This run uses the ASAP7 PDK with modified .lib files. The gates' delay, capacitance and power values were changed, so the results differ from those of the original ASAP7. The other PDK files (.lef, .gds, wire RC) are unchanged.

`src/rtl/uart_fifo_core.sv`:
```
// uart_fifo_core: UART transceiver with baud generator, RX glitch filter,
// TX/RX framing engines and TX/RX FIFOs on valid/ready streams.
// Ports:
//   clk_i, rst_i                     clock, asynchronous active-high reset
//   rx_i / tx_o                      serial lines
//   tx_data_i/tx_valid_i/tx_ready_o  TX stream into the TX FIFO
//   rx_data_o/rx_valid_o/rx_ready_i  RX stream from the show-ahead RX FIFO
//   tx_en_i, rx_en_i                 allow frame starts / start detection
//   parity_en_i, parity_odd_i        parity present / odd parity
//   stop2_i                          TX sends two stop bits
//   bauds_lim_i                      baud tick period minus 1
//   err_clr_i                        clear sticky error flags
//   tx_done_o, rx_done_o             end-of-frame pulses
//   tx_busy_o                        TX engine active
//   tx_level_o, rx_level_o           FIFO occupancy
//   frame_err_o, parity_err_o, overrun_o  sticky error flags
module uart_fifo_core #(
  parameter int DATA_W     = 8,
  parameter int OVS        = 16,
  parameter int FIFO_DEPTH = 8
) (
  input  logic                        clk_i,
  input  logic                        rst_i,
  input  logic                        rx_i,
  output logic                        tx_o,
  input  logic [DATA_W-1:0]           tx_data_i,
  input  logic                        tx_valid_i,
  output logic                        tx_ready_o,
  output logic [DATA_W-1:0]           rx_data_o,
  output logic                        rx_valid_o,
  input  logic                        rx_ready_i,
  input  logic                        tx_en_i,
  input  logic                        rx_en_i,
  input  logic                        parity_en_i,
  input  logic                        parity_odd_i,
  input  logic                        stop2_i,
  input  logic [15:0]                 bauds_lim_i,
  input  logic                        err_clr_i,
  output logic                        tx_done_o,
  output logic                        rx_done_o,
  output logic                        tx_busy_o,
  output logic [$clog2(FIFO_DEPTH):0] tx_level_o,
  output logic [$clog2(FIFO_DEPTH):0] rx_level_o,
  output logic                        frame_err_o,
  output logic                        parity_err_o,
  output logic                        overrun_o
);
  localparam int AW = $clog2(FIFO_DEPTH);
  localparam int LW = AW + 1;
  localparam int CW = $clog2(OVS);
  localparam logic [CW-1:0] BIT_LAST  = CW'(OVS - 1);
  localparam logic [CW-1:0] HALF_LAST = CW'(OVS / 2 - 1);
  localparam logic [3:0]    DATA_LAST = 4'(DATA_W - 1);
  localparam logic [LW-1:0] FULL_CNT  = LW'(FIFO_DEPTH);

  typedef enum logic [2:0] {S_IDLE, S_START, S_DATA, S_PARITY, S_STOP} state_t;

  // ---------------- baud generator ----------------
  // The limit is only reloaded at a wrap (or while stopped) so a new period
  // never truncates a tick interval already in progress.
  logic [15:0] baud_cnt_reg, baud_lim_reg;
  logic        baud_run, tick;

  assign baud_run = tx_en_i | rx_en_i | tx_busy_o;
  assign tick     = baud_run && (baud_cnt_reg == baud_lim_reg);

  always_ff @(posedge clk_i or posedge rst_i) begin
    if (rst_i) begin
      baud_cnt_reg <= '0;
      baud_lim_reg <= '0;
    end else if (!baud_run || tick) begin
      baud_cnt_reg <= '0;
      baud_lim_reg <= bauds_lim_i;
    end else begin
      baud_cnt_reg <= baud_cnt_reg + 16'd1;
    end
  end

  // ---------------- TX FIFO ----------------
  logic [DATA_W-1:0] tx_mem [FIFO_DEPTH];
  logic [AW-1:0]     tx_wr_reg, tx_rd_reg;
  logic [LW-1:0]     tx_cnt_reg, tx_cnt_next;
  logic              tx_rdy_reg, tx_push, tx_start;
  logic [DATA_W-1:0] tx_head;

  assign tx_push    = tx_valid_i & tx_rdy_reg;
  assign tx_head    = tx_mem[tx_rd_reg];
  assign tx_ready_o = tx_rdy_reg;
  assign tx_level_o = tx_cnt_reg;

  always_comb begin
    tx_cnt_next = tx_cnt_reg;
    if (tx_push && !tx_start)      tx_cnt_next = tx_cnt_reg + LW'(1);
    else if (!tx_push && tx_start) tx_cnt_next = tx_cnt_reg - LW'(1);
  end

  always_ff @(posedge clk_i or posedge rst_i) begin
    if (rst_i) begin
      tx_wr_reg  <= '0;
      tx_rd_reg  <= '0;
      tx_cnt_reg <= '0;
      tx_rdy_reg <= 1'b0;
    end else begin
      if (tx_push)  tx_wr_reg <= tx_wr_reg + AW'(1);
      if (tx_start) tx_rd_reg <= tx_rd_reg + AW'(1);
      tx_cnt_reg <= tx_cnt_next;
      // Ready comes from the registered next count: no path from the pop side.
      tx_rdy_reg <= (tx_cnt_next != FULL_CNT);
    end
  end

  always_ff @(posedge clk_i) begin
    if (tx_push) tx_mem[tx_wr_reg] <= tx_data_i;
  end

  // ---------------- TX FSM ----------------
  state_t            tx_state_reg, tx_state_next;
  logic [CW-1:0]     tx_tick_reg;
  logic [3:0]        tx_bit_reg;
  logic [DATA_W-1:0] tx_sh_reg;
  logic              tx_par_reg, tx_par_en_reg, tx_stop2_reg, tx_line_reg;
  logic              tx_bit_end, tx_last_data, tx_last_stop;

  assign tx_start     = (tx_state_reg == S_IDLE) && tick && tx_en_i && (tx_cnt_reg != '0);
  assign tx_bit_end   = tick && (tx_tick_reg == BIT_LAST);
  assign tx_last_data = (tx_bit_reg == DATA_LAST);
  assign tx_last_stop = (tx_bit_reg == {3'b000, tx_stop2_reg});
  assign tx_o         = tx_line_reg;

  always_ff @(posedge clk_i or posedge rst_i) begin
    if (rst_i) tx_state_reg <= S_IDLE;
    else       tx_state_reg <= tx_state_next;
  end

  always_comb begin
    tx_state_next = tx_state_reg;
    case (tx_state_reg)
      S_IDLE:   if (tx_start) tx_state_next = S_START;
      S_START:  if (tx_bit_end) tx_state_next = S_DATA;
      S_DATA:   if (tx_bit_end && tx_last_data) tx_state_next = tx_par_en_reg ? S_PARITY : S_STOP;
      S_PARITY: if (tx_bit_end) tx_state_next = S_STOP;
      S_STOP:   if (tx_bit_end && tx_last_stop) tx_state_next = S_IDLE;
      default:  tx_state_next = S_IDLE;
    endcase
  end

  always_comb begin
    tx_busy_o = (tx_state_reg != S_IDLE);
    tx_done_o = (tx_state_reg == S_STOP) && tx_bit_end && tx_last_stop;
  end

  // Line value is registered and updated at each bit boundary.
  always_ff @(posedge clk_i or posedge rst_i) begin
    if (rst_i) begin
      tx_tick_reg   <= '0;
      tx_bit_reg    <= '0;
      tx_sh_reg     <= '0;
      tx_par_reg    <= 1'b0;
      tx_par_en_reg <= 1'b0;
      tx_stop2_reg  <= 1'b0;
      tx_line_reg   <= 1'b1;
    end else if (tx_start) begin
      tx_sh_reg     <= tx_head;
      tx_par_reg    <= (^tx_head) ^ parity_odd_i;
      tx_par_en_reg <= parity_en_i;
      tx_stop2_reg  <= stop2_i;
      tx_tick_reg   <= '0;
      tx_bit_reg    <= '0;
      tx_line_reg   <= 1'b0;
    end else if ((tx_state_reg != S_IDLE) && tick) begin
      if (tx_tick_reg == BIT_LAST) begin
        tx_tick_reg <= '0;
        case (tx_state_reg)
          S_START: begin
            tx_bit_reg  <= '0;
            tx_line_reg <= tx_sh_reg[0];
          end
          S_DATA: begin
            if (tx_last_data) begin
              tx_bit_reg  <= '0;
              tx_line_reg <= tx_par_en_reg ? tx_par_reg : 1'b1;
            end else begin
              tx_bit_reg  <= tx_bit_reg + 4'd1;
              tx_sh_reg   <= tx_sh_reg >> 1;
              tx_line_reg <= tx_sh_reg[1];
            end
          end
          S_PARITY: begin
            tx_bit_reg  <= '0;
            tx_line_reg <= 1'b1;
          end
          S_STOP: begin
            tx_bit_reg  <= tx_bit_reg + 4'd1;
            tx_line_reg <= 1'b1;
          end
          default: tx_line_reg <= 1'b1;
        endcase
      end else begin
        tx_tick_reg <= tx_tick_reg + CW'(1);
      end
    end
  end

  // ---------------- RX input filter ----------------
  // Two-flop synchroniser, 3-sample window, registered majority vote.
  // Everything resets to the idle level so reset never looks like a start.
  logic       rx_sync1_reg, rx_sync2_reg, rx_filt_reg;
  logic [2:0] rx_win_reg;

  always_ff @(posedge clk_i or posedge rst_i) begin
    if (rst_i) begin
      rx_sync1_reg <= 1'b1;
      rx_sync2_reg <= 1'b1;
      rx_win_reg   <= 3'b111;
      rx_filt_reg  <= 1'b1;
    end else begin
      rx_sync1_reg <= rx_i;
      rx_sync2_reg <= rx_sync1_reg;
      rx_win_reg   <= {rx_win_reg[1:0], rx_sync2_reg};
      rx_filt_reg  <= (rx_win_reg[0] & rx_win_reg[1]) | (rx_win_reg[0] & rx_win_reg[2]) |
                      (rx_win_reg[1] & rx_win_reg[2]);
    end
  end

  // ---------------- RX FSM ----------------
  state_t            rx_state_reg, rx_state_next;
  logic [CW-1:0]     rx_tick_reg;
  logic [3:0]        rx_bit_reg;
  logic [DATA_W-1:0] rx_sh_reg;
  logic              rx_par_bit_reg, rx_par_en_reg, rx_par_odd_reg;
  logic              rx_start, rx_half, rx_samp, rx_last_data;
  logic              rx_stop_ok, rx_stop_bad, rx_par_bad, rx_push, rx_pop, rx_full, rx_ovr_set;

  assign rx_start     = (rx_state_reg == S_IDLE) && tick && rx_en_i && !rx_filt_reg;
  assign rx_half      = tick && (rx_tick_reg == HALF_LAST);
  assign rx_samp      = tick && (rx_tick_reg == BIT_LAST);
  assign rx_last_data = (rx_bit_reg == DATA_LAST);

  always_ff @(posedge clk_i or posedge rst_i) begin
    if (rst_i) rx_state_reg <= S_IDLE;
    else       rx_state_reg <= rx_state_next;
  end

  always_comb begin
    rx_state_next = rx_state_reg;
    case (rx_state_reg)
      S_IDLE:   if (rx_start) rx_state_next = S_START;
      // Re-sample mid start bit; a high line here was only noise.
      S_START:  if (rx_half) rx_state_next = rx_filt_reg ? S_IDLE : S_DATA;
      S_DATA:   if (rx_samp && rx_last_data) rx_state_next = rx_par_en_reg ? S_PARITY : S_STOP;
      S_PARITY: if (rx_samp) rx_state_next = S_STOP;
      S_STOP:   if (rx_samp) rx_state_next = S_IDLE;
      default:  rx_state_next = S_IDLE;
    endcase
  end

  always_comb begin
    rx_stop_ok  = (rx_state_reg == S_STOP) && rx_samp && rx_filt_reg;
    rx_stop_bad = (rx_state_reg == S_STOP) && rx_samp && !rx_filt_reg;
    rx_par_bad  = rx_par_en_reg && ((^rx_sh_reg) ^ rx_par_bit_reg ^ rx_par_odd_reg);
    // A full FIFO still accepts the frame if its head leaves this cycle.
    rx_push     = rx_stop_ok && (!rx_full || rx_pop);
    rx_ovr_set  = rx_stop_ok && rx_full && !rx_pop;
    rx_done_o   = rx_push;
  end

  always_ff @(posedge clk_i or posedge rst_i) begin
    if (rst_i) begin
      rx_tick_reg    <= '0;
      rx_bit_reg     <= '0;
      rx_sh_reg      <= '0;
      rx_par_bit_reg <= 1'b0;
      rx_par_en_reg  <= 1'b0;
      rx_par_odd_reg <= 1'b0;
    end else if (rx_start) begin
      rx_tick_reg    <= '0;
      rx_bit_reg     <= '0;
      rx_par_en_reg  <= parity_en_i;
      rx_par_odd_reg <= parity_odd_i;
    end else if ((rx_state_reg != S_IDLE) && tick) begin
      if ((rx_state_reg == S_START) ? (rx_tick_reg == HALF_LAST) : (rx_tick_reg == BIT_LAST)) begin
        rx_tick_reg <= '0;
        if (rx_state_reg == S_DATA) begin
          rx_sh_reg  <= {rx_filt_reg, rx_sh_reg[DATA_W-1:1]};
          rx_bit_reg <= rx_last_data ? 4'd0 : rx_bit_reg + 4'd1;
        end
        if (rx_state_reg == S_PARITY) rx_par_bit_reg <= rx_filt_reg;
      end else begin
        rx_tick_reg <= rx_tick_reg + CW'(1);
      end
    end
  end

  // ---------------- RX FIFO (show-ahead) ----------------
  logic [DATA_W-1:0] rx_mem [FIFO_DEPTH];
  logic [AW-1:0]     rx_wr_reg, rx_rd_reg;
  logic [LW-1:0]     rx_cnt_reg;

  assign rx_full    = (rx_cnt_reg == FULL_CNT);
  assign rx_valid_o = (rx_cnt_reg != '0);
  assign rx_pop     = rx_valid_o & rx_ready_i;
  assign rx_data_o  = rx_valid_o ? rx_mem[rx_rd_reg] : '0;
  assign rx_level_o = rx_cnt_reg;

  always_ff @(posedge clk_i or posedge rst_i) begin
    if (rst_i) begin
      rx_wr_reg  <= '0;
      rx_rd_reg  <= '0;
      rx_cnt_reg <= '0;
    end else begin
      if (rx_push) rx_wr_reg <= rx_wr_reg + AW'(1);
      if (rx_pop)  rx_rd_reg <= rx_rd_reg + AW'(1);
      if (rx_push && !rx_pop)      rx_cnt_reg <= rx_cnt_reg + LW'(1);
      else if (!rx_push && rx_pop) rx_cnt_reg <= rx_cnt_reg - LW'(1);
    end
  end

  always_ff @(posedge clk_i) begin
    if (rx_push) rx_mem[rx_wr_reg] <= rx_sh_reg;
  end

  // ---------------- sticky errors (set beats clear) ----------------
  always_ff @(posedge clk_i or posedge rst_i) begin
    if (rst_i) begin
      frame_err_o  <= 1'b0;
      parity_err_o <= 1'b0;
      overrun_o    <= 1'b0;
    end else begin
      frame_err_o  <= rx_stop_bad | (frame_err_o & ~err_clr_i);
      parity_err_o <= (rx_stop_ok & rx_par_bad) | (parity_err_o & ~err_clr_i);
      overrun_o    <= rx_ovr_set | (overrun_o & ~err_clr_i);
    end
  end

endmodule

```
`config.mk`:
```
export PLATFORM = asap7
export DESIGN_NAME = uart_fifo_core
export DESIGN_NICKNAME = d
export VERILOG_FILES = /design/src/rtl/uart_fifo_core.sv
export SDC_FILE = /design/constraint.sdc
export NUM_CORES = 1
export LEC_CHECK = 0
export BUFFER_PORTS_ARGS = -buffer_cell BUFx2_ASAP7_75t_R
export CAP_MARGIN = 20
export CORE_UTILIZATION = 38
export CORNER = TC
export CTS_CLUSTER_DIAMETER = 50
export DETAILED_ROUTE_END_ITERATION = 16
export GPL_ROUTABILITY_DRIVEN = 0
export PLACE_DENSITY = 0.69
export SETUP_SLACK_MARGIN = 30.0
export SLEW_MARGIN = 30
export SYNTH_ARGS = -nofsm -noshare
export SYNTH_HDL_FRONTEND = slang
export SYNTH_SLANG_ARGS = --single-unit
export TC_NLDM_LIB_FILES = /design/modified/asap7sc7p5t_AO_RVT_TT_nldm_211120.lib /design/modified/asap7sc7p5t_INVBUF_RVT_TT_nldm_220122.lib /design/modified/asap7sc7p5t_OA_RVT_TT_nldm_211120.lib /design/modified/asap7sc7p5t_SIMPLE_RVT_TT_nldm_211120.lib /design/modified/asap7sc7p5t_SEQ_RVT_TT_nldm_220123.lib
```
`constraint.sdc`:
```
# times in ps, capacitances in fF
create_clock -name clk_i -period 680 [get_ports clk_i]
set_input_delay 170 -clock clk_i [delete_from_list [all_inputs] [get_ports clk_i]]
set_output_delay 170 -clock clk_i [all_outputs]
set_load 1 [all_outputs]
```
`asap7_excerpts/config.mk`:
```
# From asap7/config.mk (excerpt)
# The design's config.mk overrides what is set with ?=.
export DONT_USE_CELLS          = *x1p*_ASAP7* *xp*_ASAP7*
export DONT_USE_CELLS          += SDF* ICG*
export IO_PLACER_H             ?= M4
export IO_PLACER_V             ?= M5
export MIN_ROUTING_LAYER       ?= M2
export MIN_CLK_ROUTING_LAYER   ?= M4
export MAX_ROUTING_LAYER       ?= M7
```
`asap7_excerpts/tech.lef`:
```
# From asap7/lef/asap7_tech_1x_201209.lef (excerpt)
LAYER M1
  TYPE ROUTING ;
  DIRECTION VERTICAL ;
  PITCH 0.036 ;
  WIDTH 0.018 ;
END M1
LAYER M2
  TYPE ROUTING ;
  DIRECTION HORIZONTAL ;
  WIDTH 0.018 ;
  PITCH 0.045 0.036 ;
END M2
LAYER M3
  TYPE ROUTING ;
  DIRECTION VERTICAL ;
  PITCH 0.036 ;
  WIDTH 0.018 ;
END M3
LAYER M4
  TYPE ROUTING ;
  DIRECTION HORIZONTAL ;
  PITCH 0.048 ;
  WIDTH 0.024 ;
END M4
LAYER M5
  TYPE ROUTING ;
  DIRECTION VERTICAL ;
  PITCH 0.048 ;
  WIDTH 0.024 ;
END M5
LAYER M6
  TYPE ROUTING ;
  DIRECTION HORIZONTAL ;
  PITCH 0.064 ;
  WIDTH 0.032 ;
END M6
LAYER M7
  TYPE ROUTING ;
  DIRECTION VERTICAL ;
  PITCH 0.064 ;
  WIDTH 0.032 ;
  TYPE ROUTING ;
  DIRECTION VERTICAL ;
END M7
# From asap7/lef/asap7sc7p5t_28_R_1x_220121a.lef (excerpt)
SITE asap7sc7p5t
  CLASS CORE ;
  SIZE 0.054 BY 0.270 ;
END asap7sc7p5t
```
`asap7_excerpts/setRC.tcl`:
```
# From asap7/setRC.tcl (excerpt)
# kohm/um and fF/um, for estimates until the routed wires are extracted.
set_layer_rc -layer M2 -resistance 4.62311E-02 -capacitance 1.84542E-01
set_layer_rc -layer M3 -resistance 3.63251E-02 -capacitance 1.53955E-01
set_layer_rc -layer M4 -resistance 2.03083E-02 -capacitance 1.89434E-01
set_layer_rc -layer M5 -resistance 1.93005E-02 -capacitance 1.71593E-01
set_layer_rc -layer M6 -resistance 1.18619E-02 -capacitance 1.76146E-01
set_layer_rc -layer M7 -resistance 1.25311E-02 -capacitance 1.47030E-01
set_wire_rc -signal -resistance 3.23151E-02 -capacitance 1.73323E-01
set_wire_rc -clock -resistance 5.13971E-02 -capacitance 1.44549E-01
```
`asap7_excerpts/modified/cells.lib`:
```
/* Modified .lib (not the original ASAP7 values) */
/* An excerpt, not the whole library; the values are the modified ones that the flow read. It holds,
   for a selection of cell families, the type with the most total area after synthesis of run 1. It
   also covers part of the worst setup path after layout of run 1. Some of that path's arcs have
   their delay table, with only the index points near the path's slews and loads. Of an arc's
   conditions, only those that set its delay on the path are kept. The other tables are samples, cut
   to their first index points. All files have the units and conditions of the first. Everything
   else is left out. */
/* /design/modified/asap7sc7p5t_AO_RVT_TT_nldm_211120.lib (modified) */
library (asap7sc7p5t_AO_RVT_TT_nldm_211120) {
  delay_model : table_lookup;
  capacitive_load_unit (1,ff);
  leakage_power_unit : "1pW";
  time_unit : "1ps";
  voltage_unit : "1V";
  nom_voltage : 0.7;
  lu_table_template (delay_template_7x7_x1) {
    variable_1 : input_net_transition;
    variable_2 : total_output_net_capacitance;
  }
  cell (AO21x1_ASAP7_75t_R) {
    area : 0.08748;
    leakage_power () {
      value : 109.2;
    }
    pin (Y) {
      direction : output;
      function : "(A1 * A2) + (B)";
      timing () {
        related_pin : "A1";
        timing_sense : positive_unate;
        timing_type : combinational;
        cell_rise (delay_template_7x7_x1) {
          index_1 ("5, 10, 20");
          index_2 ("0.72, 1.44");
          values ( \
            "28.1036, 33.6196", \
            "29.971, 35.4843", \
            "33.4012, 38.9204" \
          );
        }
      }
    }
    pin (A1) {
      direction : input;
      capacitance : 0.622748;
      rise_capacitance : 0.622748;
      fall_capacitance : 0.613176;
    }
    pin (A2) {
      direction : input;
      capacitance : 0.638422;
      rise_capacitance : 0.638422;
      fall_capacitance : 0.637963;
    }
    pin (B) {
      direction : input;
      capacitance : 0.639225;
      rise_capacitance : 0.632251;
      fall_capacitance : 0.639225;
    }
  }
}
/* /design/modified/asap7sc7p5t_INVBUF_RVT_TT_nldm_220122.lib (modified) */
library (asap7sc7p5t_INVBUF_RVT_TT_nldm_211120) {
  lu_table_template (delay_template_7x7_x1) {
    variable_1 : input_net_transition;
    variable_2 : total_output_net_capacitance;
  }
  cell (BUFx2_ASAP7_75t_R) {
    area : 0.0729;
    leakage_power () {
      value : 124.148;
    }
    pin (Y) {
      direction : output;
      function : "A";
    }
    pin (A) {
      direction : input;
      capacitance : 0.475508;
      rise_capacitance : 0.475508;
      fall_capacitance : 0.475465;
    }
  }
  cell (BUFx3_ASAP7_75t_R) {
    area : 0.08748;
    pin (Y) {
      direction : output;
      function : "A";
      timing () {
        related_pin : "A";
        timing_sense : positive_unate;
        timing_type : combinational;
        cell_rise (delay_template_7x7_x1) {
          index_1 ("10, 20, 40");
          index_2 ("1.44, 2.88");
          values ( \
            "17.108, 19.5031", \
            "20.3993, 22.7706", \
            "25.6271, 28.069" \
          );
        }
      }
    }
    pin (A) {
      direction : input;
      capacitance : 0.560335;
      rise_capacitance : 0.560335;
      fall_capacitance : 0.560314;
    }
  }
  cell (INVx1_ASAP7_75t_R) {
    area : 0.04374;
    leakage_power () {
      value : 42.9734;
    }
    pin (Y) {
      direction : output;
      function : "!A";
      timing () {
        related_pin : "A";
        timing_sense : negative_unate;
        timing_type : combinational;
        cell_rise (delay_template_7x7_x1) {
          index_1 ("20, 40");
          index_2 ("0.72, 1.44");
          values ( \
            "11.3613, 14.9632", \
            "15.3761, 20.2846" \
          );
        }
      }
    }
    pin (A) {
      direction : input;
      capacitance : 0.750113;
      rise_capacitance : 0.750113;
      fall_capacitance : 0.749773;
    }
  }
}
/* /design/modified/asap7sc7p5t_OA_RVT_TT_nldm_211120.lib (modified) */
library (asap7sc7p5t_OA_RVT_TT_nldm_211120) {
  lu_table_template (delay_template_7x7_x1) {
    variable_1 : input_net_transition;
    variable_2 : total_output_net_capacitance;
  }
  power_lut_template (power_template_7x7_x1) {
    variable_1 : input_transition_time;
    variable_2 : total_output_net_capacitance;
  }
  cell (OA21x2_ASAP7_75t_R) {
    area : 0.10206;
    leakage_power () {
      value : 170.709;
    }
    pin (Y) {
      direction : output;
      function : "(A1 * B) + (A2 * B)";
      timing () {
        related_pin : "A1";
        timing_sense : positive_unate;
        timing_type : combinational;
        cell_rise (delay_template_7x7_x1) {
          index_1 ("5, 10, 20");
          index_2 ("1.44, 2.88");
          values ( \
            "35.7593, 42.0116", \
            "38.3377, 44.5857", \
            "43.9498, 50.1029" \
          );
        }
      }
      internal_power () {
        related_pin : "B";
        when : "(!A1 * A2)";
        rise_power (power_template_7x7_x1) {
          index_1 ("5, 10, 20");
          index_2 ("1.44, 2.88");
          values ( \
            "0.334682, 0.350856", \
            "0.327547, 0.343233", \
            "0.319484, 0.326746" \
          );
        }
      }
    }
    pin (A1) {
      direction : input;
      capacitance : 0.698902;
      rise_capacitance : 0.689403;
      fall_capacitance : 0.698902;
    }
    pin (A2) {
      direction : input;
      capacitance : 0.736963;
      rise_capacitance : 0.735744;
      fall_capacitance : 0.736963;
    }
    pin (B) {
      direction : input;
      capacitance : 0.721544;
      rise_capacitance : 0.721544;
      fall_capacitance : 0.71204;
    }
  }
}
/* /design/modified/asap7sc7p5t_SIMPLE_RVT_TT_nldm_211120.lib (modified) */
library (asap7sc7p5t_SIMPLE_RVT_TT_nldm_211120) {
  lu_table_template (delay_template_7x7_x1) {
    variable_1 : input_net_transition;
    variable_2 : total_output_net_capacitance;
  }
  power_lut_template (power_template_7x7_x1) {
    variable_1 : input_transition_time;
    variable_2 : total_output_net_capacitance;
  }
  cell (AND2x2_ASAP7_75t_R) {
    area : 0.08748;
    leakage_power () {
      value : 106.348;
    }
    pin (Y) {
      direction : output;
      function : "(A * B)";
      timing () {
        related_pin : "A";
        timing_sense : positive_unate;
        timing_type : combinational;
        cell_rise (delay_template_7x7_x1) {
          index_1 ("5, 10");
          index_2 ("1.44, 2.88");
          values ( \
            "22.1724, 26.261", \
            "23.5545, 27.6308" \
          );
        }
      }
    }
    pin (A) {
      direction : input;
      capacitance : 0.575158;
      rise_capacitance : 0.575158;
      fall_capacitance : 0.559423;
    }
    pin (B) {
      direction : input;
      capacitance : 0.626323;
      rise_capacitance : 0.62597;
      fall_capacitance : 0.626323;
    }
  }
  cell (FAx1_ASAP7_75t_R) {
    area : 0.20412;
    leakage_power () {
      value : 131.557;
    }
    pin (CON) {
      direction : output;
      function : "(!A * !B) + (!A * !CI) + (!B * !CI)";
      timing () {
        related_pin : "A";
        timing_sense : negative_unate;
        timing_type : combinational;
        cell_rise (delay_template_7x7_x1) {
          index_1 ("5, 10, 20");
          index_2 ("0.72, 1.44");
          values ( \
            "20.7894, 26.8878", \
            "22.521, 28.6777", \
            "25.6197, 31.7686" \
          );
        }
      }
    }
    pin (SN) {
      direction : output;
      function : "(A * B * !CI) + (A * !B * CI) + (!A * B * CI) + (!A * !B * !CI)";
    }
    pin (A) {
      direction : input;
      capacitance : 2.22889;
      rise_capacitance : 2.22441;
      fall_capacitance : 2.22889;
    }
    pin (B) {
      direction : input;
      capacitance : 2.43599;
      rise_capacitance : 2.43495;
      fall_capacitance : 2.43599;
    }
    pin (CI) {
      direction : input;
      capacitance : 1.82324;
      rise_capacitance : 1.82061;
      fall_capacitance : 1.82324;
    }
  }
  cell (NAND2x1_ASAP7_75t_R) {
    area : 0.08748;
    leakage_power () {
      value : 46.5301;
    }
    pin (Y) {
      direction : output;
      function : "(!A) + (!B)";
      timing () {
        related_pin : "A";
        timing_sense : negative_unate;
        timing_type : combinational;
        cell_rise (delay_template_7x7_x1) {
          index_1 ("5, 10");
          index_2 ("0.72, 1.44");
          values ( \
            "13.8015, 17.7439", \
            "16.083, 20.1548" \
          );
        }
      }
      internal_power () {
        related_pin : "B";
        rise_power (power_template_7x7_x1) {
          index_1 ("5, 10, 20");
          index_2 ("0.72, 1.44");
          values ( \
            "0.339316, 0.352814", \
            "0.325967, 0.336543", \
            "0.312762, 0.320808" \
          );
        }
      }
    }
    pin (A) {
      direction : input;
      capacitance : 0.871361;
      rise_capacitance : 0.871361;
      fall_capacitance : 0.839494;
    }
    pin (B) {
      direction : input;
      capacitance : 0.871491;
      rise_capacitance : 0.870182;
      fall_capacitance : 0.871491;
    }
  }
  cell (NOR2x1_ASAP7_75t_R) {
    area : 0.08748;
    leakage_power () {
      value : 52.5202;
    }
    pin (Y) {
      direction : output;
      function : "(!A * !B)";
      timing () {
        related_pin : "A";
        timing_sense : negative_unate;
        timing_type : combinational;
        cell_rise (delay_template_7x7_x1) {
          index_1 ("5, 10");
          index_2 ("0.72, 1.44");
          values ( \
            "10.0658, 13.1087", \
            "11.6966, 14.7635" \
          );
        }
      }
    }
    pin (A) {
      direction : input;
      capacitance : 1.01137;
      rise_capacitance : 0.97338;
      fall_capacitance : 1.01137;
    }
    pin (B) {
      direction : input;
      capacitance : 1.02735;
      rise_capacitance : 1.02735;
      fall_capacitance : 1.02486;
    }
  }
  cell (OR3x1_ASAP7_75t_R) {
    area : 0.08748;
    leakage_power () {
      value : 87.92;
    }
    pin (Y) {
      direction : output;
      function : "(A) + (B) + (C)";
    }
    pin (A) {
      direction : input;
      capacitance : 0.67432;
      rise_capacitance : 0.67432;
      fall_capacitance : 0.67193;
    }
    pin (B) {
      direction : input;
      capacitance : 0.630491;
      rise_capacitance : 0.617587;
      fall_capacitance : 0.630491;
    }
    pin (C) {
      direction : input;
      capacitance : 0.630817;
      rise_capacitance : 0.616709;
      fall_capacitance : 0.630817;
    }
  }
  cell (OR4x1_ASAP7_75t_R) {
    area : 0.10206;
    pin (Y) {
      direction : output;
      function : "(A) + (B) + (C) + (D)";
      timing () {
        related_pin : "A";
        timing_sense : positive_unate;
        timing_type : combinational;
        cell_fall (delay_template_7x7_x1) {
          index_1 ("10, 20, 40");
          index_2 ("1.44, 2.88");
          values ( \
            "62.244, 73.482", \
            "66.2206, 77.4141", \
            "75.9169, 87.0228" \
          );
        }
      }
    }
    pin (A) {
      direction : input;
      capacitance : 0.679639;
      rise_capacitance : 0.679639;
      fall_capacitance : 0.675448;
    }
    pin (B) {
      direction : input;
      capacitance : 0.629115;
      rise_capacitance : 0.616824;
      fall_capacitance : 0.629115;
    }
    pin (C) {
      direction : input;
      capacitance : 0.624466;
      rise_capacitance : 0.612213;
      fall_capacitance : 0.624466;
    }
    pin (D) {
      direction : input;
      capacitance : 0.646644;
      rise_capacitance : 0.632463;
      fall_capacitance : 0.646644;
    }
  }
  cell (TIEHIx1_ASAP7_75t_R) {
    area : 0.04374;
    leakage_power () {
      value : 0.859296;
    }
    pin (H) {
      direction : output;
      function : "1";
    }
  }
  cell (XNOR2x2_ASAP7_75t_R) {
    area : 0.16038;
    leakage_power () {
      value : 165.576;
    }
    pin (Y) {
      direction : output;
      function : "(A * B) + (!A * !B)";
    }
    pin (A) {
      direction : input;
      capacitance : 1.25472;
      rise_capacitance : 1.24923;
      fall_capacitance : 1.25472;
    }
    pin (B) {
      direction : input;
      capacitance : 1.21305;
      rise_capacitance : 1.21305;
      fall_capacitance : 1.07814;
    }
  }
  cell (XOR2x2_ASAP7_75t_R) {
    area : 0.16038;
    pin (Y) {
      direction : output;
      function : "(A * !B) + (!A * B)";
      timing () {
        related_pin : "B";
        timing_sense : positive_unate;
        timing_type : combinational;
        when : "!A";
        cell_fall (delay_template_7x7_x1) {
          index_1 ("20, 40");
          index_2 ("1.44, 2.88, 5.76");
          values ( \
            "30.9068, 34.5987, 40.6238", \
            "35.9044, 39.6083, 45.6456" \
          );
        }
      }
    }
    pin (A) {
      direction : input;
      capacitance : 1.18788;
      rise_capacitance : 1.0825;
      fall_capacitance : 1.18788;
    }
    pin (B) {
      direction : input;
      capacitance : 1.25392;
      rise_capacitance : 1.25392;
      fall_capacitance : 1.24399;
    }
  }
}
/* /design/modified/asap7sc7p5t_SEQ_RVT_TT_nldm_220123.lib (modified) */
library (asap7sc7p5t_SEQ_RVT_TT_nldm_220123) {
  lu_table_template (delay_template_7x7) {
    variable_1 : input_net_transition;
    variable_2 : total_output_net_capacitance;
  }
  power_lut_template (passive_power_template_7x1) {
    variable_1 : input_transition_time;
  }
  cell (DFFASRHQNx1_ASAP7_75t_R) {
    area : 0.37908;
    leakage_power () {
      value : 129.85;
    }
    pin (QN) {
      direction : output;
      function : "IQN";
      timing () {
        related_pin : "CLK";
        timing_sense : non_unate;
        timing_type : rising_edge;
        cell_fall (delay_template_7x7) {
          index_1 ("10, 20, 40");
          index_2 ("1.44, 2.88");
          values ( \
            "59.8579, 68.9454", \
            "63.2169, 72.3062", \
            "68.8819, 77.9739" \
          );
        }
      }
    }
    pin (CLK) {
      direction : input;
      capacitance : 0.560108;
      rise_capacitance : 0.560108;
      fall_capacitance : 0.557926;
      internal_power () {
        when : "(!D * !RESETN * !SETN * !QN)";
        rise_power (passive_power_template_7x1) {
          index_1 ("5, 10, 20");
          values ( \
            "0.347118, 0.34334, 0.336996" \
          );
        }
      }
    }
    pin (D) {
      direction : input;
      capacitance : 0.679632;
      rise_capacitance : 0.679632;
      fall_capacitance : 0.676094;
    }
    pin (RESETN) {
      direction : input;
      capacitance : 0.895146;
      rise_capacitance : 0.895146;
      fall_capacitance : 0.892162;
    }
    pin (SETN) {
      direction : input;
      capacitance : 1.30613;
      rise_capacitance : 1.30346;
      fall_capacitance : 1.30613;
    }
    ff (IQN,IQNN) {
      clear : "!SETN";
      clocked_on : "CLK";
      next_state : "!D";
      preset : "!RESETN";
    }
  }
}
```
# results with the modified .lib
The excerpt's cells in the synthesized netlist of run 1:

Cells by type
* DFFASRHQNx1: count 107, area 40.562 um2
* NAND2x1: count 182, area 15.921 um2
* OA21x2: count 119, area 12.145 um2
* BUFx2: count 93, area 6.780 um2
* AND2x2: count 73, area 6.386 um2
* AO21x1: count 64, area 5.599 um2
* XNOR2x2: count 32, area 5.132 um2
* OR3x1: count 54, area 4.724 um2
* INVx1: count 103, area 4.505 um2
* XOR2x2: count 24, area 3.849 um2
* NOR2x1: count 43, area 3.762 um2
* OR4x1: count 9, area 0.919 um2
* FAx1: count 1, area 0.204 um2
* TIEHIx1: count 1, area 0.044 um2
* types not in the excerpt (21): count 355, area 62.169 um2
* all cells: count 1260, area 172.700 um2

Slew, load and delay along the final worst setup path of run 1:

With extracted wires. A load is pins plus wire; the timer also models wire resistance, so a delay can differ from the table's value at that load.

* path type: reg-to-output
* launch clock arrival: 83.6 ps

Arcs
* DFFASRHQNx1: pins CLK -> QN, transitions rise -> fall, input wire delay 0.0 ps, input slew 16.0 ps, load capacitance 2.36 fF, arc delay 67.6 ps, output arrival 151.2 ps
* XOR2x2: pins B -> Y, transitions fall -> fall, input wire delay 0.2 ps, input slew 35.0 ps, load capacitance 0.69 fF, arc delay 32.7 ps, output arrival 184.0 ps
* OR4x1: pins D -> Y, transitions fall -> fall, input wire delay 0.0 ps, input slew 9.7 ps, load capacitance 1.04 fF, arc delay 67.0 ps, output arrival 251.1 ps
* OR5x1: pins A -> Y, transitions fall -> fall, input wire delay 0.1 ps, input slew 27.6 ps, load capacitance 2.16 fF, arc delay 84.6 ps, output arrival 335.8 ps
* OR2x6: pins A -> Y, transitions fall -> fall, input wire delay 0.3 ps, input slew 46.3 ps, load capacitance 1.63 fF, arc delay 62.0 ps, output arrival 398.1 ps
* OR4x1: pins A -> Y, transitions fall -> fall, input wire delay 0.1 ps, input slew 18.0 ps, load capacitance 1.78 fF, arc delay 68.0 ps, output arrival 466.2 ps
* INVx1: pins A -> Y, transitions fall -> rise, input wire delay 0.2 ps, input slew 37.6 ps, load capacitance 0.94 fF, arc delay 16.3 ps, output arrival 482.7 ps
* BUFx3: pins A -> Y, transitions rise -> rise, input wire delay 0.2 ps, input slew 18.1 ps, load capacitance 1.27 fF, arc delay 19.5 ps, output arrival 502.3 ps

* arrival time: 502.4 ps
* required time: 510.0 ps
* setup slack: 7.6 ps

# results with the modified .lib
==> metrics.txt, run 1 <==
# TYPE chip_impl_metric gauge
chip_impl_info{name="worst-setup-path-type",value="register to primary output"} 1
chip_impl_info{name="clock-root-buffer",value="BUFx8_ASAP7_75t_R"} 1
chip_impl_metric{name="worst_slack",unit="ps"} 7.61
chip_impl_metric{name="finalInstanceArea",unit="µm²"} 192
chip_impl_info{name="critPathMostFrequentCell",value="OR4x1_ASAP7_75t_R"} 1
chip_impl_metric{name="n_antenna_cell",unit=""} 0
chip_impl_metric{name="timing.final.crit_period",unit="ps"} 672
chip_impl_metric{name="grt_overflow",unit=""} 0
chip_impl_metric{name="critical_path_required",unit="ps"} 510
chip_impl_metric{name="timing.fmax",unit="GHz"} 1.49
chip_impl_metric{name="design_power_total",unit="mW"} 1.73
chip_impl_metric{name="floorplan.io_pins",unit=""} 60
chip_impl_metric{name="tritoncts.num_buffers",unit=""} 17
chip_impl_metric{name="yosys_register_bits",unit=""} 235
chip_impl_metric{name="ir_drop",unit="mV"} 3.57
chip_impl_metric{name="layout_worst_path_cycle_share",unit=""} 0.989
chip_impl_metric{name="r2r_setup_slack",unit="ps"} 22
chip_impl_metric{name="yosys.cell_types.count",unit=""} 35
chip_impl_metric{name="power_report.internal_total",unit="mW"} 1.27
chip_impl_info{name="startpoint_type",value="register"} 1
chip_impl_metric{name="layout.filler_cells",unit=""} 2170
chip_impl_metric{name="minimum_setup_slack_after_placement",unit="ps"} 12.5
chip_impl_metric{name="area_growth",unit="%"} 11.3
chip_impl_metric{name="tightestPinTransition",unit="ps"} 173
chip_impl_metric{name="placed_cells_incl_taps",unit=""} 1514
chip_impl_metric{name="max-clock-path-buffers",unit=""} 3
chip_impl_metric{name="global_route_wire_length_before_repair",unit="mm"} 5.08
chip_impl_metric{name="cts.clk_slew.worst_paths",unit="ps"} 16
chip_impl_metric{name="switching_portion_of_total_power",unit=""} 0.269
chip_impl_metric{name="detail_route.vias_per_cell",unit=""} 7.04
chip_impl_metric{name="dieArea",unit="µm²"} 544
chip_impl_metric{name="grt_start_max_net_pins",unit=""} 65
chip_impl_metric{name="maxSlewHeadroom",unit=""} 0.459
chip_impl_metric{name="postLayoutCoreUtil",unit=""} 0.429
chip_impl_metric{name="synth-seq-area-share",unit=""} 0.451
chip_impl_metric{name="route.detailed.wl_per_inst",unit="µm"} 2.00
chip_impl_metric{name="grt_use_total",unit=""} 0.0705
chip_impl_metric{name="drtIter0Drc",unit=""} 247
chip_impl_metric{name="finish.cell_count_without_fillers",unit=""} 1581
chip_impl_info{name="r2r-start",value="baud_lim_reg[6]"} 1
chip_impl_metric{name="hold_violations",unit=""} 0
chip_impl_metric{name="critPathArrivalTime",unit="ps"} 502
chip_impl_info{name="critical_path.top_delay_family",value="simple AND/OR/NAND/NOR gates"} 1
chip_impl_metric{name="remaining_drc_errors",unit=""} 0
chip_impl_metric{name="mappedNetlistArea",unit="µm²"} 173
chip_impl_info{name="critPathCaptureType",value="primary output"} 1
chip_impl_metric{name="hpwl",unit="mm"} 2.18
chip_impl_metric{name="cell_area_after_placement",unit="µm²"} 182
chip_impl_metric{name="dieWidth",unit="µm"} 23.3
chip_impl_metric{name="core.rowCount",unit=""} 78
chip_impl_info{name="timing.rr.end",value="rx_state_reg[2]"} 1
chip_impl_info{name="cell_with_the_biggest_individual_delay_on_the_critical_path",value="OR5x1_ASAP7_75t_R"} 1
chip_impl_metric{name="power.share.clock",unit=""} 0.197
chip_impl_metric{name="critical_path_buffer_and_inverter_count",unit=""} 2
chip_impl_metric{name="drt-total-wl",unit="mm"} 3.16
chip_impl_metric{name="slowest_delay",unit="ps"} 85
chip_impl_metric{name="m3_wirelength",unit="mm"} 1.54
chip_impl_info{name="min_to",value="rx_win_reg[0]"} 1
chip_impl_metric{name="count_of_input_and_output_buffers",unit=""} 59
chip_impl_metric{name="syn_area_per_cell",unit="µm²"} 0.137
chip_impl_metric{name="final_max_slew_viol_count",unit=""} 0
chip_impl_metric{name="postCtsHoldBufs",unit=""} 0
chip_impl_metric{name="power_leakage",unit="nW"} 121
chip_impl_info{name="biggestRegsByFlops",value="rx_mem x64, tx_mem x64"} 1
chip_impl_metric{name="max-cap-violations",unit=""} 0
chip_impl_metric{name="clk_latency",unit="ps"} 87
chip_impl_info{name="hp-start",value="rx_sync2_reg"} 1
chip_impl_metric{name="syn-instance-count",unit=""} 1260
chip_impl_metric{name="p_switching",unit="µW"} 466
chip_impl_metric{name="finalNetCount",unit=""} 1451
chip_impl_info{name="cts_tree",value="done"} 1
chip_impl_info{name="critical_path.cell_chain",value="XOR2x2, OR4x1, OR5x1, OR2x6, OR4x1, INVx1, BUFx3"} 1
chip_impl_metric{name="drive_gt1_frac",unit=""} 0.349
chip_impl_metric{name="m2_length",unit="mm"} 1.34
chip_impl_metric{name="r2r_cells",unit=""} 12
chip_impl_metric{name="synthesis.yosys.warnings",unit=""} 1
chip_impl_info{name="outcome",value="completed"} 1
chip_impl_metric{name="postRouteAntennaNets",unit=""} 0
chip_impl_metric{name="worst_clock_skew",unit="ps"} 9.41
chip_impl_metric{name="holdPathStages",unit=""} 1
chip_impl_info{name="rsz0062_at_grt",value="true"} 1
chip_impl_metric{name="power.density",unit="nW/µm²"} 9010
chip_impl_metric{name="htree_levels",unit=""} 1
chip_impl_metric{name="total_area_of_multi_input_combinational_cells",unit="µm²"} 83.7
chip_impl_metric{name="path_depth",unit=""} 7
chip_impl_metric{name="initial_core_util",unit=""} 0.385
chip_impl_metric{name="comb_power_share",unit=""} 0.388
chip_impl_metric{name="hold_slack",unit="ps"} 47.5
chip_impl_metric{name="clock_sinks",unit=""} 235
chip_impl_metric{name="power.share.sequential",unit=""} 0.415
chip_impl_metric{name="crit_fanout",unit=""} 2
chip_impl_metric{name="finalSetupTns",unit="ps"} 0
chip_impl_info{name="worstHoldPathType",value="register to register"} 1
chip_impl_metric{name="fp.coreArea",unit="µm²"} 448
chip_impl_metric{name="area.sequential",unit="µm²"} 77.9
chip_impl_metric{name="drtPass1Iterations",unit=""} 4
chip_impl_info{name="timing.critical_path.from",value="baud_lim_reg[6]"} 1
chip_impl_metric{name="dr_total_vias",unit=""} 11100
chip_impl_metric{name="dr_wl_m4",unit="µm"} 203
chip_impl_metric{name="setup_viol_count_final",unit=""} 0
chip_impl_metric{name="via_count_of_the_first_global_routing_pass",unit=""} 10100
chip_impl_metric{name="height_of_the_die",unit="µm"} 23.3
## layout by cell type, fill, tap and decap left out, drive strengths merged, types with 24 or more instances in the layout
cell	instances
NAND2	182
BUF	145
DFFHQN	128
OA21	119
INV	111
DFFASRHQN	107
TIEHI	107
AND2	73
AO21	64
OR3	59
OA211	58
AND3	50
AOI21	46
NOR2	43
XNOR2	32
XOR2	24
## area by class of cell
cell class | instances | share of cell area
Inverter | 103 | 0.0237
Tie cell | 107 | 0.0243
Timing Repair Buffer | 124 | 0.0570
Tap cell | 156 | 0.0237
Clock inverter | 8 | 0.00311
Multi-Input combinational cell | 827 | 0.435
Sequential cell | 235 | 0.405
Clock buffer | 21 | 0.0279
## power by group through the flow
stage,registers [mW],clock network (mW),logic (mW)
2_1_floorplan,0.708,0,0.611
3_3_place_gp,0.737,0,0.639
3_5_place_dp,0.738,0,0.642
4_1_cts,0.723,0.346,0.652
5_1_grt,0.722,0.358,0.697
6_report,0.718,0.341,0.672
## metal layers
| layer | GRT usage | vias up | part of all wire |
|---|---|---|---|
| M1 | - | 4351 | - |
| M7 | 0 | - | 0 |
| M3 | 0.142 | 441 | 0.49 |
| M6 | 0 | 0 | 0 |
| M2 | 0.175 | 6265 | 0.42 |
| M4 | 0.0139 | 71 | 0.064 |
| M5 | 0.0127 | 0 | 0.022 |
## worst max path at each step
stage                            end  slack (ps)
floorplan           baud_cnt_reg[15]          -8
global placement     rx_state_reg[2]          19
detailed placement   rx_state_reg[2]          13
CTS                        rx_done_o         0.2
global route               rx_done_o          -9
finish                     rx_done_o           8
## cells by family (layout without fill, tap and decap cells)
group	after synthesis	count (layout)	synth area share
fa+ha+maj	2	2	0.00194
simple gates	449	449	0.231
buf+inv	197	256	0.0662
flops	235	235	0.451
other cells	1	107	0.000253
compound gates	320	320	0.197
xor+xnor	56	56	0.0520
## cells in the mapped netlist, drive strengths merged
cell type,number,area (µm²)
OAI22,2,0.292
AOI211,1,0.175
NOR3,1,0.160
OR3,59,5.23
AND2,73,6.39
OR5,6,0.700
INV,103,4.51
AND5,2,0.233
AO22,3,0.394
XOR2,24,3.85
AND4,5,0.510
BUF,94,6.93
DFFHQN,128,37.3
OR2,19,1.75
AO21,64,5.60
OA211,58,6.77
DFFASRHQN,107,40.6
MAJ,1,0.131
NAND2,182,15.9
OAI21,18,2.10
NOR2,43,3.76
AO221,1,0.146
TIEHI,1,0.0437
FA,1,0.204
AND3,50,4.39
AOI21,46,5.37
OR4,9,0.919
OA21,119,12.1
OA22,5,0.729
AO32,3,0.350
XNOR2,32,5.13
## repair_timing
action / in CTS / in global routing
pin swaps: 7 / 15
gates cloned: 0 / 0
gates resized for setup: 3 / 10
setup endpoints to repair: 7 / 27
setup buffers: 18 / 18
No activity file was read; power rests on OpenSTA's default activity.
==> inputs of run 2 (changes only) <==
--- a/config.mk
+++ b/config.mk
@@ -7,6 +7,7 @@
 export LEC_CHECK = 0
 export BUFFER_PORTS_ARGS = -buffer_cell BUFx2_ASAP7_75t_R
 export CAP_MARGIN = 20
+export CORE_ASPECT_RATIO = 1.2
 export CORE_UTILIZATION = 38
 export CORNER = TC
 export CTS_CLUSTER_DIAMETER = 50
# results with the modified .lib
==> metrics.txt, run 2 (synthesis results as in run 1) <==
# TYPE chip_impl_metric gauge
chip_impl_info{name="critPathCaptureType",value="primary output"} 1
chip_impl_metric{name="timing.final.crit_period",unit="ps"} 667
chip_impl_metric{name="placed_cells_incl_taps",unit=""} 1534
chip_impl_metric{name="finalInstanceArea",unit="µm²"} 194
chip_impl_info{name="timing.rr.end",value="baud_cnt_reg[15]"} 1
chip_impl_metric{name="power_leakage",unit="nW"} 122
chip_impl_metric{name="cell_area_after_placement",unit="µm²"} 183
chip_impl_metric{name="switching_portion_of_total_power",unit=""} 0.264
chip_impl_metric{name="hold_violations",unit=""} 0
chip_impl_info{name="rsz0062_at_grt",value="true"} 1
chip_impl_metric{name="count_of_input_and_output_buffers",unit=""} 59
chip_impl_metric{name="critPathArrivalTime",unit="ps"} 497
chip_impl_metric{name="htree_levels",unit=""} 1
chip_impl_metric{name="dr_wl_m4",unit="µm"} 188
chip_impl_metric{name="floorplan.io_pins",unit=""} 60
chip_impl_info{name="worst-setup-path-type",value="register to primary output"} 1
chip_impl_metric{name="via_count_of_the_first_global_routing_pass",unit=""} 10200
chip_impl_info{name="cts_tree",value="done"} 1
chip_impl_metric{name="hpwl",unit="mm"} 2.19
chip_impl_metric{name="grt_use_total",unit=""} 0.0704
chip_impl_metric{name="initial_core_util",unit=""} 0.384
chip_impl_metric{name="crit_fanout",unit=""} 2
chip_impl_info{name="worstHoldPathType",value="register to register"} 1
chip_impl_metric{name="power.share.clock",unit=""} 0.220
chip_impl_metric{name="power.share.sequential",unit=""} 0.407
chip_impl_metric{name="slowest_delay",unit="ps"} 80
chip_impl_metric{name="ir_drop",unit="mV"} 2.74
chip_impl_metric{name="detail_route.vias_per_cell",unit=""} 6.93
chip_impl_metric{name="cts.clk_slew.worst_paths",unit="ps"} 16
chip_impl_metric{name="timing.fmax",unit="GHz"} 1.50
chip_impl_metric{name="tritoncts.num_buffers",unit=""} 17
chip_impl_metric{name="critical_path_required",unit="ps"} 510
chip_impl_metric{name="finalNetCount",unit=""} 1447
chip_impl_metric{name="grt_start_max_net_pins",unit=""} 99
chip_impl_info{name="critPathMostFrequentCell",value="OR4x1_ASAP7_75t_R"} 1
chip_impl_metric{name="worst_clock_skew",unit="ps"} 9.17
chip_impl_metric{name="clk_latency",unit="ps"} 85
chip_impl_metric{name="dieWidth",unit="µm"} 21.5
chip_impl_metric{name="height_of_the_die",unit="µm"} 25.4
chip_impl_info{name="hp-start",value="rx_sync2_reg"} 1
chip_impl_info{name="final_cell_mix",value="NAND2x1_ASAP7_75t_R (182), DFFHQNx1_ASAP7_75t_R (128), OA21x2_ASAP7_75t_R (119)"} 1
chip_impl_info{name="biggestRegsByFlops",value="rx_mem x64, tx_mem x64"} 1
chip_impl_info{name="critical_path.top_delay_family",value="simple AND/OR/NAND/NOR gates"} 1
chip_impl_info{name="r2r-start",value="baud_cnt_reg[0]"} 1
chip_impl_metric{name="route.detailed.wl_per_inst",unit="µm"} 2.00
chip_impl_metric{name="finish.cell_count_without_fillers",unit=""} 1593
chip_impl_metric{name="holdPathStages",unit=""} 1
chip_impl_info{name="min_to",value="rx_win_reg[0]"} 1
chip_impl_info{name="startpoint_type",value="register"} 1
chip_impl_metric{name="grt_overflow",unit=""} 0
chip_impl_metric{name="final_max_slew_viol_count",unit=""} 0
chip_impl_metric{name="max-clock-path-buffers",unit=""} 3
chip_impl_info{name="clock-root-buffer",value="BUFx8_ASAP7_75t_R"} 1
chip_impl_metric{name="m3_wirelength",unit="mm"} 1.66
chip_impl_info{name="cell_with_the_biggest_individual_delay_on_the_critical_path",value="OR5x1_ASAP7_75t_R"} 1
chip_impl_info{name="layout_commonest_cell",value="NAND2x1_ASAP7_75t_R"} 1
chip_impl_metric{name="layout_worst_path_cycle_share",unit=""} 0.980
chip_impl_metric{name="clock_sinks",unit=""} 235
chip_impl_info{name="outcome",value="completed"} 1
chip_impl_metric{name="critical_path_buffer_and_inverter_count",unit=""} 2
chip_impl_metric{name="m2_length",unit="mm"} 1.27
chip_impl_metric{name="r2r_setup_slack",unit="ps"} 35
chip_impl_metric{name="drt-total-wl",unit="mm"} 3.19
chip_impl_metric{name="core.rowCount",unit=""} 86
chip_impl_info{name="critical_path.cell_chain",value="XOR2x2, OR4x1, OR5x1, OR2x2, OR4x1, INVx1, BUFx3"} 1
chip_impl_metric{name="power_report.internal_total",unit="mW"} 1.30
chip_impl_metric{name="drtPass1Iterations",unit=""} 4
chip_impl_metric{name="comb_power_share",unit=""} 0.373
chip_impl_metric{name="tightestPinTransition",unit="ps"} 177
chip_impl_metric{name="power.density",unit="nW/µm²"} 9120
chip_impl_metric{name="setup_viol_count_final",unit=""} 0
chip_impl_metric{name="postRouteAntennaNets",unit=""} 0
chip_impl_metric{name="drtIter0Drc",unit=""} 226
chip_impl_metric{name="n_antenna_cell",unit=""} 0
chip_impl_metric{name="dr_total_vias",unit=""} 11000
chip_impl_metric{name="area_growth",unit="%"} 12.2
chip_impl_metric{name="r2r_cells",unit=""} 10
chip_impl_metric{name="p_switching",unit="µW"} 466
chip_impl_metric{name="maxSlewHeadroom",unit=""} 0.447
chip_impl_metric{name="max-cap-violations",unit=""} 0
chip_impl_metric{name="remaining_drc_errors",unit=""} 0
chip_impl_metric{name="global_route_wire_length_before_repair",unit="mm"} 5.07
chip_impl_metric{name="fp.coreArea",unit="µm²"} 450
chip_impl_metric{name="dieArea",unit="µm²"} 544
chip_impl_metric{name="drive_gt1_frac",unit=""} 0.344
==> run 2: cell types whose count changed in the layout (fill, tap and decap cells not counted), sizes merged <==
cell / change
BUF: -1
CKINVDC: +1
INV: -4
==> run 2: final cells by class <==
cell class	instances	area [µm²]
Clock buffer	24	6.68
Inverter	103	4.55
Clock inverter	5	0.714
Fill cell	2118	256
Multi-Input combinational cell	827	83.5
Sequential cell	235	77.9
Tie cell	107	4.68
Tap cell	172	5.02
Timing Repair Buffer	120	10.7
==> run 2: worst register-to-register path: cells and delay by family, from the launching register on <==
kind,cells,stage delay (ps)
flops,1,68
buf+inv,1,26
simple gates,9,545
==> run 2: worst max path at each step <==
stage / from / endpoint / slack, ps / depth (start not counted)
after global placement: baud_cnt_reg[0] / baud_cnt_reg[15] / 25 / 9
after floorplan: baud_cnt_reg[1] / baud_cnt_reg[15] / -8 / 9
after CTS: baud_cnt_reg[2] / rx_done_o / -2 / 8
after detailed placement: baud_cnt_reg[0] / baud_cnt_reg[15] / 20 / 9
final: baud_lim_reg[9] / rx_done_o / 13 / 7
after global routing: baud_lim_reg[9] / rx_done_o / -5 / 7
==> run 2: through the flow <==
stage | total power [mW] | setup TNS (ps) | util | worst slack (ps) | hold WS, ps
global placement | 1.38 | 0 | 0.406 | 25.1 | 49.4
CTS | 1.77 | -2.00 | 0.426 | -2.00 | 47.7
global route | 1.81 | -5.51 | 0.430 | -5.12 | 50.1
finish | 1.77 | 0 | 0.430 | 13.4 | 47.3
floorplan | 1.32 | -8.02 | - | -8.02 | 47.9
detailed placement | 1.38 | 0 | 0.406 | 20.4 | 49.6
==> run 2: power by group through the flow <==
stage | Combinational, mW | Clock (mW) | Sequential [mW]
5_1_grt | 0.682 | 0.404 | 0.725
3_5_place_dp | 0.645 | 0 | 0.737
3_3_place_gp | 0.641 | 0 | 0.735
6_report | 0.659 | 0.388 | 0.720
2_1_floorplan | 0.611 | 0 | 0.708
4_1_cts | 0.651 | 0.393 | 0.721
==> run 2: metal layers <==
layer  vias up  track usage  share of wire
M4          61       0.0115          0.059
M7           -            0              0
M3         381        0.152           0.52
M2        6256        0.163           0.40
M6           0            0              0
M1        4343            -              -
M5           0       0.0146          0.023
==> run 2: timing repair <==
| action | in CTS | in global routing |
|---|---|---|
| hold endpoints to repair | 0 | 0 |
| pin swaps | 10 | 11 |
| endpoints found under the setup margin | 4 | 7 |
| gates cloned | 0 | 0 |
| gates resized for setup | 5 | 2 |
| setup buffers | 14 | 14 |
| hold buffers | 0 | 0 |
==> inputs of run 3 (changes only) <==
--- a/config.mk
+++ b/config.mk
@@ -5,6 +5,7 @@
 export SDC_FILE = /design/constraint.sdc
 export NUM_CORES = 1
 export LEC_CHECK = 0
+export ABC_AREA = 1
 export BUFFER_PORTS_ARGS = -buffer_cell BUFx2_ASAP7_75t_R
 export CAP_MARGIN = 20
 export CORE_ASPECT_RATIO = 1.2
# results with the modified .lib
==> metrics.txt, run 3 <==
# TYPE chip_impl_metric gauge
chip_impl_metric{name="tightestPinTransition",unit="ps"} 186
chip_impl_metric{name="ir_drop",unit="mV"} 3.54
chip_impl_metric{name="htree_levels",unit=""} 1
chip_impl_info{name="r2r-start",value="baud_cnt_reg[8]"} 1
chip_impl_info{name="cell_with_the_biggest_individual_delay_on_the_critical_path",value="DFFASRHQNx1_ASAP7_75t_R"} 1
chip_impl_info{name="clock-root-buffer",value="BUFx8_ASAP7_75t_R"} 1
chip_impl_metric{name="global_route_wire_length_before_repair",unit="mm"} 5.27
chip_impl_metric{name="tritoncts.num_buffers",unit=""} 17
chip_impl_metric{name="fp.coreArea",unit="µm²"} 493
chip_impl_metric{name="drtIter0Drc",unit=""} 234
chip_impl_metric{name="detail_route.vias_per_cell",unit=""} 6.36
chip_impl_metric{name="dieArea",unit="µm²"} 592
chip_impl_metric{name="critPathArrivalTime",unit="ps"} 445
chip_impl_metric{name="cts.clk_slew.worst_paths",unit="ps"} 15
chip_impl_metric{name="max-clock-path-buffers",unit=""} 3
chip_impl_metric{name="dieWidth",unit="µm"} 22.4
chip_impl_metric{name="route.detailed.wl_per_inst",unit="µm"} 1.84
chip_impl_metric{name="cell_area_after_placement",unit="µm²"} 200
chip_impl_metric{name="final_max_slew_viol_count",unit=""} 0
chip_impl_info{name="synth_common_cells",value="NOR2x1_ASAP7_75t_R (320), INVx1_ASAP7_75t_R (198), DFFHQNx1_ASAP7_75t_R (128)"} 1
chip_impl_info{name="worstHoldPathType",value="register to register"} 1
chip_impl_metric{name="dr_wl_m4",unit="µm"} 210
chip_impl_info{name="timing.critical_path.from",value="baud_cnt_reg[8]"} 1
chip_impl_metric{name="yosysTopAreaCellShare",unit=""} 0.214
chip_impl_metric{name="power_report.internal_total",unit="mW"} 1.40
chip_impl_metric{name="setup_viol_count_final",unit=""} 0
chip_impl_metric{name="m3_wirelength",unit="mm"} 1.73
chip_impl_metric{name="via_count_of_the_first_global_routing_pass",unit=""} 10600
chip_impl_info{name="critPathMostFrequentCell",value="AND3x4_ASAP7_75t_R"} 1
chip_impl_metric{name="maxSlewHeadroom",unit=""} 0.418
chip_impl_metric{name="dr_total_vias",unit=""} 11300
chip_impl_metric{name="initial_core_util",unit=""} 0.384
chip_impl_info{name="synth-main-ff-cell",value="DFFHQNx1_ASAP7_75t_R"} 1
chip_impl_metric{name="area.sequential",unit="µm²"} 77.9
chip_impl_info{name="outcome",value="completed"} 1
chip_impl_info{name="worst-setup-path-type",value="register to primary output"} 1
chip_impl_metric{name="max-cap-violations",unit=""} 0
chip_impl_metric{name="finalNetCount",unit=""} 1620
chip_impl_metric{name="count_of_input_and_output_buffers",unit=""} 59
chip_impl_metric{name="grt_start_max_net_pins",unit=""} 35
chip_impl_metric{name="p_switching",unit="µW"} 589
chip_impl_metric{name="layout_worst_path_cycle_share",unit=""} 0.905
chip_impl_info{name="post_synth_main_area_contributors",value="DFFASRHQNx1_ASAP7_75t_R (21%), DFFHQNx1_ASAP7_75t_R (20%), NOR2x1_ASAP7_75t_R (15%)"} 1
chip_impl_info{name="synthMostInstantiatedCell",value="NOR2x1_ASAP7_75t_R"} 1
chip_impl_metric{name="synthesis.yosys.warnings",unit=""} 1
chip_impl_metric{name="timing.fmax",unit="GHz"} 1.62
chip_impl_metric{name="power.share.clock",unit=""} 0.184
chip_impl_metric{name="hold_violations",unit=""} 0
chip_impl_metric{name="power_leakage",unit="nW"} 117
chip_impl_metric{name="timing.final.crit_period",unit="ps"} 615
chip_impl_metric{name="design_power_total",unit="mW"} 1.99
chip_impl_metric{name="finalInstanceArea",unit="µm²"} 206
chip_impl_info{name="final_cell_mix",value="NOR2x1_ASAP7_75t_R (320), INVx1_ASAP7_75t_R (197), DFFHQNx1_ASAP7_75t_R (128)"} 1
chip_impl_info{name="hp-start",value="rx_win_reg[1]"} 1
chip_impl_info{name="startpoint_type",value="register"} 1
chip_impl_metric{name="remaining_drc_errors",unit=""} 0
chip_impl_metric{name="hpwl",unit="mm"} 2.39
chip_impl_metric{name="critical_path_required",unit="ps"} 510
chip_impl_info{name="critPathCaptureType",value="primary output"} 1
chip_impl_metric{name="n_antenna_cell",unit=""} 0
chip_impl_metric{name="core.rowCount",unit=""} 90
chip_impl_metric{name="drt-total-wl",unit="mm"} 3.27
chip_impl_info{name="critical_path.top_delay_family",value="simple AND/OR/NAND/NOR gates"} 1
chip_impl_metric{name="slowest_delay",unit="ps"} 80
chip_impl_metric{name="area_growth",unit="%"} 9.02
chip_impl_metric{name="yosys.cell_types.count",unit=""} 43
chip_impl_metric{name="grt_overflow",unit=""} 0
chip_impl_info{name="layout_commonest_cell",value="NOR2x1_ASAP7_75t_R"} 1
chip_impl_metric{name="switching_portion_of_total_power",unit=""} 0.295
chip_impl_info{name="biggestRegsByFlops",value="rx_mem x64, tx_mem x64"} 1
chip_impl_metric{name="ys_async_sr_fraction",unit=""} 0.455
chip_impl_info{name="yosysTopAreaCell",value="DFFASRHQNx1_ASAP7_75t_R"} 1
chip_impl_metric{name="comb_power_share",unit=""} 0.425
chip_impl_metric{name="crit_fanout",unit=""} 8
chip_impl_metric{name="yosys_register_bits",unit=""} 235
chip_impl_info{name="critical_path.cell_chain",value="XNOR2x1, NAND2x1, NOR2x1, AND3x4, NAND2x2, NOR2x2, AND3x4, BUFx2"} 1
chip_impl_info{name="rsz0062_at_grt",value="false"} 1
chip_impl_metric{name="floorplan.io_pins",unit=""} 60
chip_impl_metric{name="worst_clock_skew",unit="ps"} 7.96
chip_impl_metric{name="postCtsHoldBufs",unit=""} 0
chip_impl_metric{name="power.density",unit="nW/µm²"} 9660
chip_impl_metric{name="clock_sinks",unit=""} 235
chip_impl_metric{name="drtPass1Iterations",unit=""} 4
chip_impl_metric{name="clk_latency",unit="ps"} 84
chip_impl_metric{name="grt_use_total",unit=""} 0.0670
chip_impl_metric{name="drive_gt1_frac",unit=""} 0.258
chip_impl_info{name="cts_tree",value="done"} 1
chip_impl_metric{name="syn-instance-count",unit=""} 1452
chip_impl_metric{name="critical_path_buffer_and_inverter_count",unit=""} 1
chip_impl_metric{name="synth-seq-area-share",unit=""} 0.412
chip_impl_metric{name="finalSetupTns",unit="ps"} 0
chip_impl_metric{name="postLayoutCoreUtil",unit=""} 0.418
chip_impl_metric{name="postRouteAntennaNets",unit=""} 0
chip_impl_metric{name="power.share.sequential",unit=""} 0.391
chip_impl_metric{name="m2_length",unit="mm"} 1.27
chip_impl_metric{name="total_area_of_multi_input_combinational_cells",unit="µm²"} 96.4
chip_impl_metric{name="height_of_the_die",unit="µm"} 26.4
chip_impl_metric{name="layout.filler_cells",unit=""} 2382
chip_impl_metric{name="mappedNetlistArea",unit="µm²"} 189
chip_impl_metric{name="syn_area_per_cell",unit="µm²"} 0.130
==> run 3: cell count changes in the layout (fill, tap and decap cells not counted), moves of 19 or more <==
cell / before / now
OA211x2_ASAP7_75t_R: 58 / 3
AOI21x1_ASAP7_75t_R: 46 / 18
INVx1_ASAP7_75t_R: 103 / 197
NAND2x1_ASAP7_75t_R: 182 / 78
XOR2x2_ASAP7_75t_R: 24 / 43
AO21x1_ASAP7_75t_R: 64 / 106
BUFx3_ASAP7_75t_R: 54 / 17
XNOR2x2_ASAP7_75t_R: 32 / 9
NOR2x2_ASAP7_75t_R: 1 / 32
OR3x1_ASAP7_75t_R: 54 / 6
NOR2x1_ASAP7_75t_R: 42 / 320
NOR3x1_ASAP7_75t_R: 1 / 25
==> run 3: routing by layer <==
layer	share of wire	global-route usage
M7	0	0
M2	0.39	0.149
M6	0	0
M5	0.020	0.0116
M3	0.53	0.148
M4	0.064	0.0145
==> run 3: repair_timing <==
action,4_1_cts,5_1_grt
endpoints found under the hold margin,0,0
resized for setup,1,0
setup buffers,0,0
endpoints found under the setup margin,1,0
==> run 3: cells by family (layout without fill, tap and decap cells) <==
group	Yosys count	after routing	synth area share
flops	235	235	0.412
xor+xnor	56	56	0.0478
buf+inv	273	309	0.0786
other cells	1	107	0.000231
fa+ha+maj	2	2	0.00177
compound gates	268	268	0.143
simple gates	617	617	0.318
==> run 3: layout make-up <==
type	instances	area share
multi-input cells	943	0.467
flip-flops and latches	235	0.377
inverters	201	0.0431
repair buffers	79	0.0317
clock buffers	21	0.0294
well taps	180	0.0254
tie cells	107	0.0227
clock inverters	8	0.00269
==> run 3: power by group through the flow <==
| stage | combinational (mW) | sequential, mW | clock [mW] |
|---|---|---|---|
| floorplan | 0.785 | 0.778 | 0 |
| global placement | 0.843 | 0.793 | 0 |
| detailed placement | 0.850 | 0.794 | 0 |
| CTS | 0.852 | 0.779 | 0.373 |
| global route | 0.881 | 0.784 | 0.385 |
| finish | 0.847 | 0.778 | 0.367 |
==> run 3: final timing paths <==
| kind | depth (start not counted) | slack [ps] | endpoint |
|---|---|---|---|
| worst min-delay path | 1 | 45 | rx_win_reg[2] |
| min in group asynchronous | 2 | 101 | tx_wr_reg[0] |
| max in group asynchronous | 3 | 480 | rx_sh_reg[7] |
| worst max register to register | 12 | 122 | rx_level_o[1] |
| worst min register to register | 1 | 45 | rx_win_reg[2] |
| worst max-delay path | 8 | 65 | rx_done_o |
==> run 3: through the flow <==
step           instances  hold slack [ps]  setup WS [ps]
2_1_floorplan       1558             47.9            119
3_3_place_gp        1741             49.6           71.7
3_5_place_dp        1745             50.0           63.3
4_1_cts             1774             45.5           59.7
5_1_grt             1774             48.0           47.7
6_report            1774             45.2           64.5
